### src/rtl/icache_control_pkg.sv
// Shared cache definitions: controller state encoding and default counter width.
package icache_control_pkg;

    localparam int CTR_WIDTH_DEFAULT = 32;

    typedef enum logic [1:0] {
        IDLE   = 2'd0,
        FETCH  = 2'd1,
        SETTLE = 2'd2
    } state_t;

endpackage

### src/rtl/icache_control_sat_counter.sv
// Width-parameterised saturating event counter with synchronous clear.
module sat_counter #(
    parameter int WIDTH = 32
) (
    input  logic             clk,
    input  logic             rst,
    input  logic             clear,
    input  logic             inc,
    output logic [WIDTH-1:0] count
);

    // Clear wins over a same-cycle increment; the count sticks at all-ones.
    always_ff @(posedge clk or posedge rst) begin
        if (rst) begin
            count <= '0;
        end else if (clear) begin
            count <= '0;
        end else if (inc && (count != '1)) begin
            count <= count + WIDTH'(1);
        end
    end

endmodule

### src/rtl/icache_control.sv
// Read-only instruction cache controller: zero-latency hits, single line fill per miss,
// plus saturating hit/miss performance counters.
module icache_control
    import icache_control_pkg::*;
#(
    parameter int CTR_WIDTH = CTR_WIDTH_DEFAULT
) (
    input  logic                 clk,
    input  logic                 rst,
    input  logic                 mem_read,
    output logic                 mem_resp,
    output logic                 pmem_read,
    input  logic                 pmem_resp,
    input  logic                 hit,
    output logic                 way_sel_method,
    output logic                 load_line_data,
    output logic                 load_valid,
    output logic                 valid_in,
    output logic                 load_LRU,
    output logic                 load_dirty,
    output logic                 dirty_in,
    output logic                 load_wdata_reg,
    output logic                 line_datain_sel,
    output logic                 address_sel,
    output logic                 rdata_sel,
    input  logic                 ctr_clear,
    output logic [CTR_WIDTH-1:0] hit_count,
    output logic [CTR_WIDTH-1:0] miss_count,
    output logic                 busy
);

    state_t state_reg;
    logic   post_fill_reg;
    logic   hit_inc;
    logic   miss_inc;

    always_ff @(posedge clk or posedge rst) begin
        if (rst) begin
            state_reg     <= IDLE;
            post_fill_reg <= 1'b0;
        end else begin
            // Set only for the IDLE cycle right after a fill, which replays the request as a hit.
            post_fill_reg <= (state_reg == SETTLE);
            case (state_reg)
                IDLE:    if (mem_read && !hit) state_reg <= FETCH;
                FETCH:   if (pmem_resp)        state_reg <= SETTLE;
                SETTLE:                        state_reg <= IDLE;
                default:                       state_reg <= IDLE;
            endcase
        end
    end

    always_comb begin
        mem_resp       = 1'b0;
        pmem_read      = 1'b0;
        way_sel_method = 1'b0;
        load_line_data = 1'b0;
        load_valid     = 1'b0;
        valid_in       = 1'b0;
        load_LRU       = 1'b0;
        busy           = 1'b0;
        hit_inc        = 1'b0;
        miss_inc       = 1'b0;
        if (!rst) begin
            busy = (state_reg != IDLE);
            case (state_reg)
                IDLE: begin
                    if (mem_read && hit) begin
                        mem_resp = 1'b1;
                        load_LRU = 1'b1;
                        hit_inc  = !post_fill_reg;
                    end
                    miss_inc = mem_read && !hit;
                end
                FETCH: begin
                    pmem_read      = 1'b1;
                    way_sel_method = 1'b1;
                    if (pmem_resp) begin
                        load_line_data = 1'b1;
                        load_valid     = 1'b1;
                        valid_in       = 1'b1;
                    end
                end
                default: ;
            endcase
        end
    end

    assign load_dirty      = 1'b0;
    assign dirty_in        = 1'b0;
    assign load_wdata_reg  = 1'b0;
    assign line_datain_sel = 1'b0;
    assign address_sel     = 1'b0;
    assign rdata_sel       = 1'b0;

    sat_counter #(.WIDTH(CTR_WIDTH)) u_hit_ctr (
        .clk   (clk),
        .rst   (rst),
        .clear (ctr_clear),
        .inc   (hit_inc),
        .count (hit_count)
    );

    sat_counter #(.WIDTH(CTR_WIDTH)) u_miss_ctr (
        .clk   (clk),
        .rst   (rst),
        .clear (ctr_clear),
        .inc   (miss_inc),
        .count (miss_count)
    );

endmodule

### config.mk
export PLATFORM = asap7
export DESIGN_NAME = icache_control
export DESIGN_NICKNAME = d
export VERILOG_FILES = /design/src/rtl/icache_control_pkg.sv /design/src/rtl/icache_control_sat_counter.sv /design/src/rtl/icache_control.sv
export SDC_FILE = /design/constraint.sdc
export NUM_CORES = 1
export LEC_CHECK = 0
export BUFFER_PORTS_ARGS = -buffer_cell BUFx2_ASAP7_75t_R
export CAP_MARGIN = 10
export CORE_MARGIN = 1
export CORE_UTILIZATION = 52
export CORNER = BC
export DETAILED_ROUTE_END_ITERATION = 16
export PLACE_DENSITY = 0.79
export SETUP_SLACK_MARGIN = 2.0
export SLEW_MARGIN = 5
export SYNTH_ARGS = -nofsm -noshare
export SYNTH_HDL_FRONTEND = slang
export SYNTH_SLANG_ARGS = --single-unit
### constraint.sdc
# times in ps, capacitances in fF
create_clock -name clk -period 280 [get_ports clk]
set_input_delay 14 -clock clk [delete_from_list [all_inputs] [get_ports clk]]
set_output_delay 14 -clock clk [all_outputs]
set_load 5 [all_outputs]
# Word-level counts from Yosys, hierarchy flattened
# Cells that the tools add are included.
# Widths: inputs -> output; s select.
[op_classes]
mux = 21
reduce_logical = 11
eq_ne = 6
n_addsub = 2
[op_table]
columns = ["cell", "count"]
rows = [
  ["$mux 32", 4],
  ["$add 32x1->32 const B", 2],
  ["$ne 32x32->1 const B", 2],
  ["$mux 1", 14],
  ["$reduce_bool 2->1", 3],
  ["$logic_and 1x1->1", 4],
  ["$mux 2", 2],
  ["$ne 2x2->1 const B", 2],
  ["$pmux 2 s2", 1],
  ["$eq 2x1->1 const B", 1],
  ["$eq 2x2->1 const B", 1],
  ["$logic_not 1->1", 2],
  ["$logic_not 2->1", 1],
  ["$reduce_and 2->1", 1],
]
[totals]
output_inout_bits = 78
elab_cells = 44
reg_bits = 67
input_bits = 6

# Logic depth before layout (Yosys ltp)
# Gate-level depths: netlist (run 1).
[logic_depth]
ltp_word = 7
depth_mapped = 8
mapped_depth_nobuf = 5

# Cells and area by module
# A second synthesis (run 1) with hierarchy kept.
[unflattened]
cells_unflattened = 479
area_unflattened_um2 = 63.671
[by_module_without_submodules]
columns = ["mod", "area_per_inst_um2", "cells_per_inst", "instances", "seq_area_each_um2"]
rows = [
  ["sat_counter", 30.137, 224, 2, 12.131],
  ["icache_control", 3.397, 31, 1, 1.137],
]

# Worst setup path after synthesis (run 1)
# Ideal clock, no wire load.
[synth_path]
kind = "input to register"
start = "input rst"
end = "register u_miss_ctr.count[13]"
path_stages = 6
setup_ps = 14.7
setup_slack_ps = -38.7
n_path_buf = 1
required_time_ps = 265.3
arrival_time_ps = 304.0
cell_sequence = "INVx1 > AND4x1 > BUFx2 > AND3x1 > AND5x1 > AO21x1"
[synth_between]
elab_chain_cells = 3
[synth_rtl]
columns = ["item", "line_no", "rtl"]
rows = [
  ["from (decl)", "icache_control.sv:9", "input logic rst,"],
  ["$mux 1", "icache_control.sv:64", "if (!rst) begin"],
  ["$logic_and 1x1->1", "icache_control_sat_counter.sv:18", "end else if (inc && (count != '1)) begin"],
  ["$reduce_bool 2->1 (no source line)", "-", ""],
  ["to (signal assigned)", "icache_control_sat_counter.sv:19", "count <= count + WIDTH'(1);"],
  ["to (decl)", "icache_control_sat_counter.sv:9", "output logic [WIDTH-1:0] count"],
]
# No other way between the ends.
# A chain may end at the register's enable or synchronous reset.

# Final worst setup path (run 1)
[layout_path]
start = "register u_hit_ctr.count[11]"
end = "register u_hit_ctr.count[31]"
[layout_between]
elab_chain_cells = 3
word_cells_on_any_way = 6
cone_classes = "add/sub: 1; eq/ne: 1; mux: 2; reduce/logical: 2"
[layout_rtl]
columns = ["item", "line_no"]
rows = [
  ["from (decl)", "icache_control_sat_counter.sv:9"],
  ["from (signal assigned)", "icache_control_sat_counter.sv:19"],
  ["$add 32x1->32 / $ne 32x32->1 (equally long branches)", "icache_control_sat_counter.sv:19, icache_control_sat_counter.sv:18"],
  ["$mux 32 / $logic_and 1x1->1 (equally long branches)", "icache_control_sat_counter.sv:18"],
  ["$mux 32 / $reduce_bool 2->1 (equally long branches)", "-"],
]
# Several ways; a longest one is shown, not always the timed one. The select of a mux whose other input is x is not followed.

==> impl_metrics.json, run 1 <==
{
  "cts_tree": "done",
  "die_x_um": 12.95,
  "worst_slew_pin_slew_ps": 108.0,
  "area_growth_pct": 20.21,
  "whs_ps": 3.399,
  "wl_m3_um": 690,
  "antenna_cells": 0,
  "synth_xor_area_frac": 0,
  "drive_gt1_frac": 0.2716,
  "wl_m2_um": 451,
  "syn_inst": 472,
  "die_y_um": 12.95,
  "row_count": 40,
  "yosysMostFrequentCell": "INVx1",
  "critPathLaunchType": "flop",
  "nNetsFinal": 627,
  "cts.htree.levels": 3,
  "routed-wl-m4_um": 159,
  "clkSinkCount": 67,
  "clock-root-buffer": "BUFx4",
  "drc_errors": 0,
  "p_leak_uw": 0.03672,
  "gp_congestion": 0.5466,
  "peakVddDrop_mv": 3.519,
  "fmax_ghz": 3.899,
  "clk_latency_ps": 46,
  "maxSlewViolCount": 0,
  "synth_compound_area_frac": 0.1857,
  "ys_warn_count": 1,
  "synth_top_area_share": 0.4075,
  "synth_comb_area_leader": "simple AND/OR/NAND/NOR gates",
  "synth_top_area_cell": "DFFASRHQNx1",
  "syn_area_per_cell_um2": 0.1321,
  "place_ws_ps": 29.49,
  "start_util": 0.5291,
  "synthTopCellsByCount": "INVx1, DFFASRHQNx1, AND3x1",
  "cts_resized": 0,
  "io_buffers": 77,
  "drt_first_pass_iters": 4,
  "synthArstFlopShare": 1.000,
  "grt_start_max_net_pins": 49,
  "crit_slowest_cell": "OR4x1",
  "hpwl_um": 980.6,
  "path_buf_inv": 0,
  "synth.distinct_cells": 28,
  "overflow": 0,
  "wl_um": 1350,
  "setup_tns_ps": 0,
  "netlist_top_cells_area": "DFFASRHQNx1, INVx1, AND3x1",
  "power_density_nw_per_um2": 7652,
  "hold_class": "input pin to flop",
  "fillers": 634,
  "rsz0062_at_grt": "no",
  "crit_type": "flop to flop",
  "cp.arrival_ps": 288,
  "routed_via_density": 7.146,
  "status": "completed",
  "drt_iter0_markers": 147,
  "required_ps": 311,
  "synth_simple_gate_area_frac": 0.3069,
  "hold_viol": 0,
  "io_pins": 84,
  "min_period_ps": 256.5,
  "wl_per_cell_um": 1.912,
  "synthFlopType": "DFFASRHQNx1",
  "maxCapViolCount": 0,
  "ys_ff_latch": 67,
  "grt_pass1_wl_um": 2154,
  "finish.utilization": 0.6360,
  "setup_viol": 0,
  "crit_family": "simple AND/OR/NAND/NOR gates",
  "final_antenna_net_count": 0,
  "timing.critical_path.cells": "OR5x1 > OR4x1 > OR4x1 > OR5x1 > OAI21x1",
  "die_area_um2": 167.7,
  "synth_adder_area_share": 0,
  "cts_buffer_depth": 2,
  "track_usage": 0.09807,
  "setup_slack_ps": 23.53,
  "syn-cell-area_um2": 62.33,
  "numCtsBuffers": 9,
  "grt_pass1_vias": 4649,
  "maxSlewHeadroom": 0.6626,
  "min_period_over_period": 0.9160,
  "skew_ps": 3.039,
  "clk_pin_slew_ps": 17,
  "via_count": 5045,
  "ys_seq_area_frac": 0.4075,
  "multiInputGateArea_um2": 30.71,
  "core-area_um2": 117.8,
  "crit_path_end_kind": "flop",
  "cp_max_fo": 14,
  "critPathMaxStageDelay_ps": 57,
  "regArea_um2": 25.40
}
==> worst paths after layout <==
| check | slack (ps) | end | from | cells after the start |
|---|---|---|---|---|
| max | 24 | u_hit_ctr.count[31] | u_hit_ctr.count[11] | 5 |
| min | 3 | state_reg[1] | pmem_resp | 4 |
| max reg2reg | 24 | u_hit_ctr.count[31] | u_hit_ctr.count[11] | 5 |
| min reg2reg | 42 | u_hit_ctr.count[31] | u_hit_ctr.count[31] | 1 |
| max in group asynchronous | 208 | u_hit_ctr.count[19] | rst | 5 |
| min in group asynchronous | 6 | u_miss_ctr.count[21] | rst | 4 |
==> tightest hold or removal path, cell delays in order <==
cell    delay [ps]
BUFx2           11
BUFx2           13
BUFx2           13
AND3x1          12
==> per-layer routing <==
layer / up-vias / part of all wire / global-route usage
M3: 397 / 0.51 / 0.2050
M6: 0 / 0 / 0
M4: 61 / 0.12 / 0.03135
M2: 2705 / 0.33 / 0.2152
M5: 0 / 0.036 / 0.02842
M1: 1882 / - / -
M7: - / 0 / 0
==> metrics by stage <==
stage / instances / area, um^2 / total power (uW)
finish: 706 / 74.93 / 573.4
global route: 706 / 74.93 / 588.3
CTS: 706 / 74.93 / 573.7
detailed placement: 686 / 72.64 / 277.8
global placement: 686 / 72.64 / 277.0
floorplan: 543 / 65.45 / 268.8
==> report_power, final <==
group / switching (uW) / total [uW] / internal (uW) / leakage [uW]
logic: 53.1 / 71.1 / 18.0 / 0.0284
registers: 3.69 / 203 / 199 / 0.00667
clock network: 126 / 299 / 173 / 0.00161
==> layout make-up <==
type                       instances  area share
sequential                        67      0.3390
inverter                          81     0.04748
multi-input combinational        289      0.4098
tie                               73     0.04262
tap                               80     0.03113
clock buffer                      16     0.02666
timing repair buffer             100      0.1033
==> cell usage in the layout, fill, tap and decap left out, types with 14 or more instances in the layout <==
cell / count
OR3x1: 27
BUFx3: 16
NOR2x1: 25
OR5x1: 14
TIEHIx1: 67
INVx1: 80
AO21x1: 30
BUFx2: 83
OAI21x1: 15
DFFASRHQNx1: 67
OR4x1: 29
AND3x1: 39
AND4x1: 15
==> cell families (layout without fill, tap and decap cells) <==
family	Yosys count	in the layout
compound gates	92	92
buf+inv	114	197
flops	67	67
other cells	2	73
simple gates	197	197
==> repair_timing <==
item / CTS / global route
endpoints found under the hold margin: 16 / 0
hold buffers: 4 / 0
setup buffers: 0 / 0
Note: power is estimated with default switching activity, not from simulation.
==> run 2, diff against run 1 <==
--- a/config.mk
+++ b/config.mk
@@ -11,7 +11,7 @@
 export CORE_UTILIZATION = 52
 export CORNER = BC
 export DETAILED_ROUTE_END_ITERATION = 16
-export PLACE_DENSITY = 0.79
+export PLACE_DENSITY_LB_ADDON = 0.1
 export SETUP_SLACK_MARGIN = 2.0
 export SLEW_MARGIN = 5
 export SYNTH_ARGS = -nofsm -noshare
==> run 2 against run 1 <==
Net effect:
- utilization down 0.21 points
- final cell count down 0.42%
- sequential share of layout area up 0.11 points
- routed wire length down 0.67%
- register-to-register slack worse by 13 ps
- global-route usage about the same
- largest cell class unchanged
- die area unchanged
- clock power up 4%
- first-iteration DRC count down 34%
- sequential power about the same
- power up 2.1%
- critical path depth unchanged
==> impl_metrics.json, run 2 (same netlist as run 1, synthesis figures left out) <==
{
  "worst_slew_pin_slew_ps": 83.41,
  "min_period_over_period": 0.9636,
  "wl_m2_um": 469,
  "p_leak_uw": 0.03601,
  "hpwl_um": 971.5,
  "maxCapViolCount": 0,
  "antenna_cells": 0,
  "critPathLaunchType": "flop",
  "hold_class": "input pin to flop",
  "worstHoldStart": "pmem_resp",
  "die_area_um2": 167.7,
  "cts.htree.levels": 3,
  "cp_max_fo": 14,
  "io_pins": 84,
  "crit_type": "flop to flop",
  "overflow": 0,
  "start_util": 0.5291,
  "timing.critical_path.cells": "OR4x1 > OR4x1 > OR4x1 > OR5x1 > OAI21x1",
  "skew_ps": 3.149,
  "routed_via_density": 7.119,
  "cts_resized": 0,
  "post-cts-setup-buffers": 0,
  "grt_start_max_net_pins": 37,
  "cp.arrival_ps": 303,
  "wl_m3_um": 697,
  "drc_errors": 0,
  "area_growth_pct": 19.81,
  "die_y_um": 12.95,
  "setup_slack_ps": 10.20,
  "nNetsFinal": 624,
  "drt_iter0_markers": 97,
  "crit_family": "simple AND/OR/NAND/NOR gates",
  "wl_per_cell_um": 1.908,
  "min_period_ps": 269.8,
  "clk_pin_slew_ps": 17,
  "clk_latency_ps": 47,
  "routed-wl-m4_um": 123,
  "cts_tree": "done",
  "wl_um": 1341,
  "final_common_cell": "BUFx2",
  "io_buffers": 77,
  "cts_buffer_depth": 2,
  "setup_viol": 0,
  "power_density_nw_per_um2": 7836,
  "crit_slowest_cell": "OR4x1",
  "required_ps": 313,
  "setup_tns_ps": 0,
  "hold_viol": 0,
  "whs_ps": 4.186,
  "startpoint": "u_hit_ctr.count[3]",
  "fmax_ghz": 3.706,
  "final_antenna_net_count": 0,
  "rsz0062_at_grt": "no",
  "path_buf_inv": 0,
  "status": "completed",
  "r2r_start": "u_hit_ctr.count[3]",
  "fillers": 649,
  "clock-root-buffer": "BUFx4",
  "peakVddDrop_mv": 3.764,
  "drt_first_pass_iters": 4,
  "track_usage": 0.09791,
  "path_common_cell": "OR4x1",
  "row_count": 40,
  "dp_cells": 683,
  "maxSlewHeadroom": 0.7393,
  "place_ws_ps": 15.24,
  "via_count": 5005,
  "stdcell_count": 703,
  "core-area_um2": 117.8,
  "crit_path_end_kind": "flop",
  "maxSlewViolCount": 0,
  "clkSinkCount": 67,
  "grt_pass1_vias": 4642,
  "critPathMaxStageDelay_ps": 62,
  "die_x_um": 12.95,
  "grt_pass1_wl_um": 2156,
  "drive_gt1_frac": 0.2681,
  "gp_congestion": 0.5647,
  "layout_common_cells": "BUFx2, INVx1, DFFASRHQNx1, TIEHIx1, AND3x1",
  "numCtsBuffers": 9
}
## run 2: repair_timing
action | 4_1_cts | 5_1_grt
hold endpoints to repair | 17 | 0
hold buffers | 4 | 0
setup endpoints to repair | 0 | 0
## run 2: power breakdown
part / switching (uW) / internal [uW]
sequential: 3.20 / 199
clock: 134 / 176
combinational: 53.9 / 18.7
## run 2: layout make-up
class | count | area, um^2 | share of cell area
timing repair buffer | 97 | 7.421 | 0.09938
sequential | 67 | 25.40 | 0.3401
tie | 73 | 3.193 | 0.04276
tap | 80 | 2.333 | 0.03124
clock buffer | 14 | 1.910 | 0.02558
inverter | 81 | 3.558 | 0.04764
clock inverter | 2 | 0.1604 | 0.002148
multi-input combinational | 289 | 30.71 | 0.4112
## run 2: metal layers
layer,vias to the layer above,global-route usage
M4,66,0.02680
M6,0,0
M7,-,0
M1,1876,-
M3,331,0.2100
M5,2,0.03065
M2,2730,0.2106
## run 2: final timing paths
path                       cells past startpoint  slack [ps]                    to
max in group asynchronous                      5         202    u_hit_ctr.count[7]
min reg2reg                                    1          43   u_hit_ctr.count[31]
max reg2reg                                    5          10   u_hit_ctr.count[31]
min in group asynchronous                      4           5  u_miss_ctr.count[21]
min                                            4           4          state_reg[1]
max                                            5          10   u_hit_ctr.count[31]
## run 2: metrics by stage
stage          power, uW  area, um^2  utilization
2_1_floorplan      268.8       65.45            -
3_3_place_gp       278.4       72.32       0.6139
3_5_place_dp       278.7       72.32       0.6139
4_1_cts            588.0       74.68       0.6339
5_1_grt            601.0       74.68       0.6339
6_report           585.2       74.68       0.6339
## run 2: worst min-delay path, stage by stage
cell	delay, ps
BUFx2	11
BUFx2	13
BUFx2	13
AND3x1	13
==> run 3, diff against run 2 <==
--- a/config.mk
+++ b/config.mk
@@ -5,10 +5,11 @@
 export SDC_FILE = /design/constraint.sdc
 export NUM_CORES = 1
 export LEC_CHECK = 0
+export ABC_AREA = 1
 export BUFFER_PORTS_ARGS = -buffer_cell BUFx2_ASAP7_75t_R
 export CAP_MARGIN = 10
 export CORE_MARGIN = 1
-export CORE_UTILIZATION = 52
+export CORE_UTILIZATION = 54
 export CORNER = BC
 export DETAILED_ROUTE_END_ITERATION = 16
 export PLACE_DENSITY_LB_ADDON = 0.1
==> run 3 against run 2 <==
Net effect:
- largest power group unchanged
- utilization rose by 0.33 points
- sequential power about the same
- synthesized cell count up 44%
- count of clock-buffer cells in the layout unchanged
==> impl_metrics.json, run 3 <==
{
  "maxSlewViolCount": 0,
  "hold_viol": 0,
  "p_leak_uw": 0.04811,
  "p_comb_frac": 0.160,
  "synth_top_area_share": 0.3024,
  "cp_max_fo": 15,
  "row_count": 45,
  "setup_viol": 0,
  "yosysMostFrequentCell": "NAND2x1",
  "clk_pin_slew_ps": 16,
  "cts.htree.levels": 3,
  "post-cts-setup-buffers": 0,
  "layout_common_cells": "NAND2x1, NOR2x1, INVx1, BUFx2",
  "status": "completed",
  "critPathLaunchType": "flop",
  "track_usage": 0.1016,
  "io_pins": 84,
  "p_clk_frac": 0.482,
  "critPathMaxStageDelay_ps": 54,
  "cts_resized": 0,
  "drt_iter0_markers": 98,
  "skew_ps": 2.876,
  "die_x_um": 14.47,
  "r2r_start": "u_hit_ctr.count[4]",
  "cts_buffer_depth": 2,
  "area_growth_pct": 14.48,
  "clock-root-buffer": "BUFx4",
  "clkSinkCount": 67,
  "synth_simple_gate_area_frac": 0.4051,
  "drive_gt1_frac": 0.2126,
  "path_buf_inv": 1,
  "routed_via_density": 6.294,
  "cp.arrival_ps": 285,
  "grt_pass1_wl_um": 2736,
  "synth_compound_area_frac": 0.1472,
  "hpwl_um": 1329,
  "grt_pass1_vias": 5668,
  "required_ps": 313,
  "syn_area_per_cell_um2": 0.1239,
  "internal-power_uw": 363.0,
  "swShare": 0.3560,
  "peakVddDrop_mv": 2.044,
  "drt_first_pass_iters": 4,
  "timing.critical_path.cells": "NOR2x1 > NAND2x1 > NOR2x2 > NAND2x2 > OAI21x1 > INVx4 > NAND2x2 > OAI21x1",
  "final_common_cell": "NAND2x1",
  "core-area_um2": 150.9,
  "die_area_um2": 209.4,
  "hold_path_depth": 4,
  "wl_um": 1685,
  "via_count": 5778,
  "fmax_ghz": 3.969,
  "setup_tns_ps": 0,
  "synth_xor_area_frac": 0.06110,
  "min_period_over_period": 0.8999,
  "final_antenna_net_count": 0,
  "cp.depth": 8,
  "drc_errors": 0,
  "synth.distinct_cells": 28,
  "cts_tree": "done",
  "maxCapViolCount": 0,
  "hold_end": "state_reg[1]",
  "worstHoldStart": "pmem_resp",
  "ff2ff_path_depth": 8,
  "syn_inst": 678,
  "grt_start_max_net_pins": 72,
  "clk_latency_ps": 47,
  "wl_per_cell_um": 1.836,
  "overflow": 0,
  "reg2reg_to": "u_hit_ctr.count[30]",
  "antenna_cells": 0,
  "syn-cell-area_um2": 84.00,
  "ys_seq_area_frac": 0.3024,
  "netlist_top_cells_area": "DFFASRHQNx1, NAND2x1, NOR2x1",
  "synthFlopType": "DFFASRHQNx1",
  "worst_slew_pin_slew_ps": 175.7,
  "ys_ff_latch": 67,
  "synth_comb_area_leader": "simple AND/OR/NAND/NOR gates",
  "nNetsFinal": 830,
  "min_period_ps": 252.0,
  "finish.utilization": 0.6372,
  "numCtsBuffers": 9,
  "synth_adder_area_share": 0,
  "power_density_nw_per_um2": 5863,
  "crit_path_end_kind": "flop",
  "synthTopCellsByCount": "NAND2x1, NOR2x1, INVx1",
  "gp_congestion": 0.5597,
  "crit_family": "simple AND/OR/NAND/NOR gates",
  "ys_warn_count": 1,
  "io_buffers": 77,
  "maxSlewHeadroom": 0.4510,
  "crit_type": "flop to flop",
  "switching_power_uw": 200.7,
  "rsz0062_at_grt": "no",
  "seqPwrFrac": 0.358,
  "synth_top_area_cell": "DFFASRHQNx1",
  "die_y_um": 14.47,
  "fillers": 878,
  "synthArstFlopShare": 1.000,
  "rrSetupSlack_ps": 28,
  "start_util": 0.5566,
  "hold_class": "input pin to flop",
  "crit_slowest_cell": "DFFASRHQNx1"
}
## run 3: cell type report
| cell class | instances | area, um^2 | share of cell area |
|---|---|---|---|
| well taps | 90 | 2.624 | 0.02729 |
| clock inverters | 1 | 0.07290 | 0.0007582 |
| tie cells | 73 | 3.193 | 0.03321 |
| repair buffers | 95 | 7.275 | 0.07566 |
| multi-input cells | 479 | 51.53 | 0.5359 |
| flip-flops and latches | 67 | 25.40 | 0.2641 |
| inverters | 99 | 4.418 | 0.04594 |
| clock buffers | 14 | 1.648 | 0.01713 |
## run 3: timing repair
action,4_1_cts,5_1_grt
setup endpoints to repair,0,0
endpoints found under the hold margin,2,0
hold buffers,6,0
## run 3: worst max path at each step
stage / end / start / slack, ps
final: u_hit_ctr.count[30] / u_hit_ctr.count[4] / 28
after floorplan: u_miss_ctr.count[18] / u_miss_ctr.count[16] / 43
after global placement: u_hit_ctr.count[19] / u_hit_ctr.count[1] / 39
after global routing: u_hit_ctr.count[30] / u_hit_ctr.count[4] / 18
after detailed placement: u_hit_ctr.count[19] / u_hit_ctr.count[4] / 34
after CTS: u_hit_ctr.count[19] / u_hit_ctr.count[4] / 31
## run 3: cell families (layout without fill, tap and decap cells)
kind of cell / count (synthesis) / in the layout
buf+inv: 130 / 209
xor+xnor: 32 / 32
other cells: 2 / 73
flops: 67 / 67
simple gates: 340 / 340
compound gates: 107 / 107
## run 3: worst min-delay path: cells and delay by family
kind	cells	cell delay, ps
buffers and inverters	3	36
and+or+nand+nor	1	13
## run 3: layer usage
| metal | vias to the layer above | global-route usage | wire length [um] |
|---|---|---|---|
| M4 | 64 | 0.01905 | 125 |
| M1 | 2289 | - | - |
| M7 | - | 0 | 0 |
| M5 | 0 | 0.03006 | 50 |
| M2 | 3118 | 0.2108 | 588 |
| M6 | 0 | 0 | 0 |
| M3 | 307 | 0.2300 | 921 |
## run 3: through the flow
step	setup slack (ps)	std cells	instance area (um^2)	power [uW]	hold slack (ps)
after global routing	18.47	918	96.16	585.1	0.03910
after CTS	31.11	918	96.16	566.4	1.616
after floorplan	43.35	749	87.12	286.7	15.27
after global placement	38.79	897	94.00	294.3	29.62
final	28.04	918	96.16	563.8	4.108
after detailed placement	34.06	897	94.00	294.8	29.90
## run 3: power groups by stage
stage | sequential (uW) | clock, uW | combinational (uW)
CTS | 202 | 275 | 89.6
floorplan | 207 | 0 | 79.6
detailed placement | 208 | 0 | 87.2
global placement | 208 | 0 | 86.8
global route | 202 | 289 | 94.1
finish | 202 | 272 | 90.0
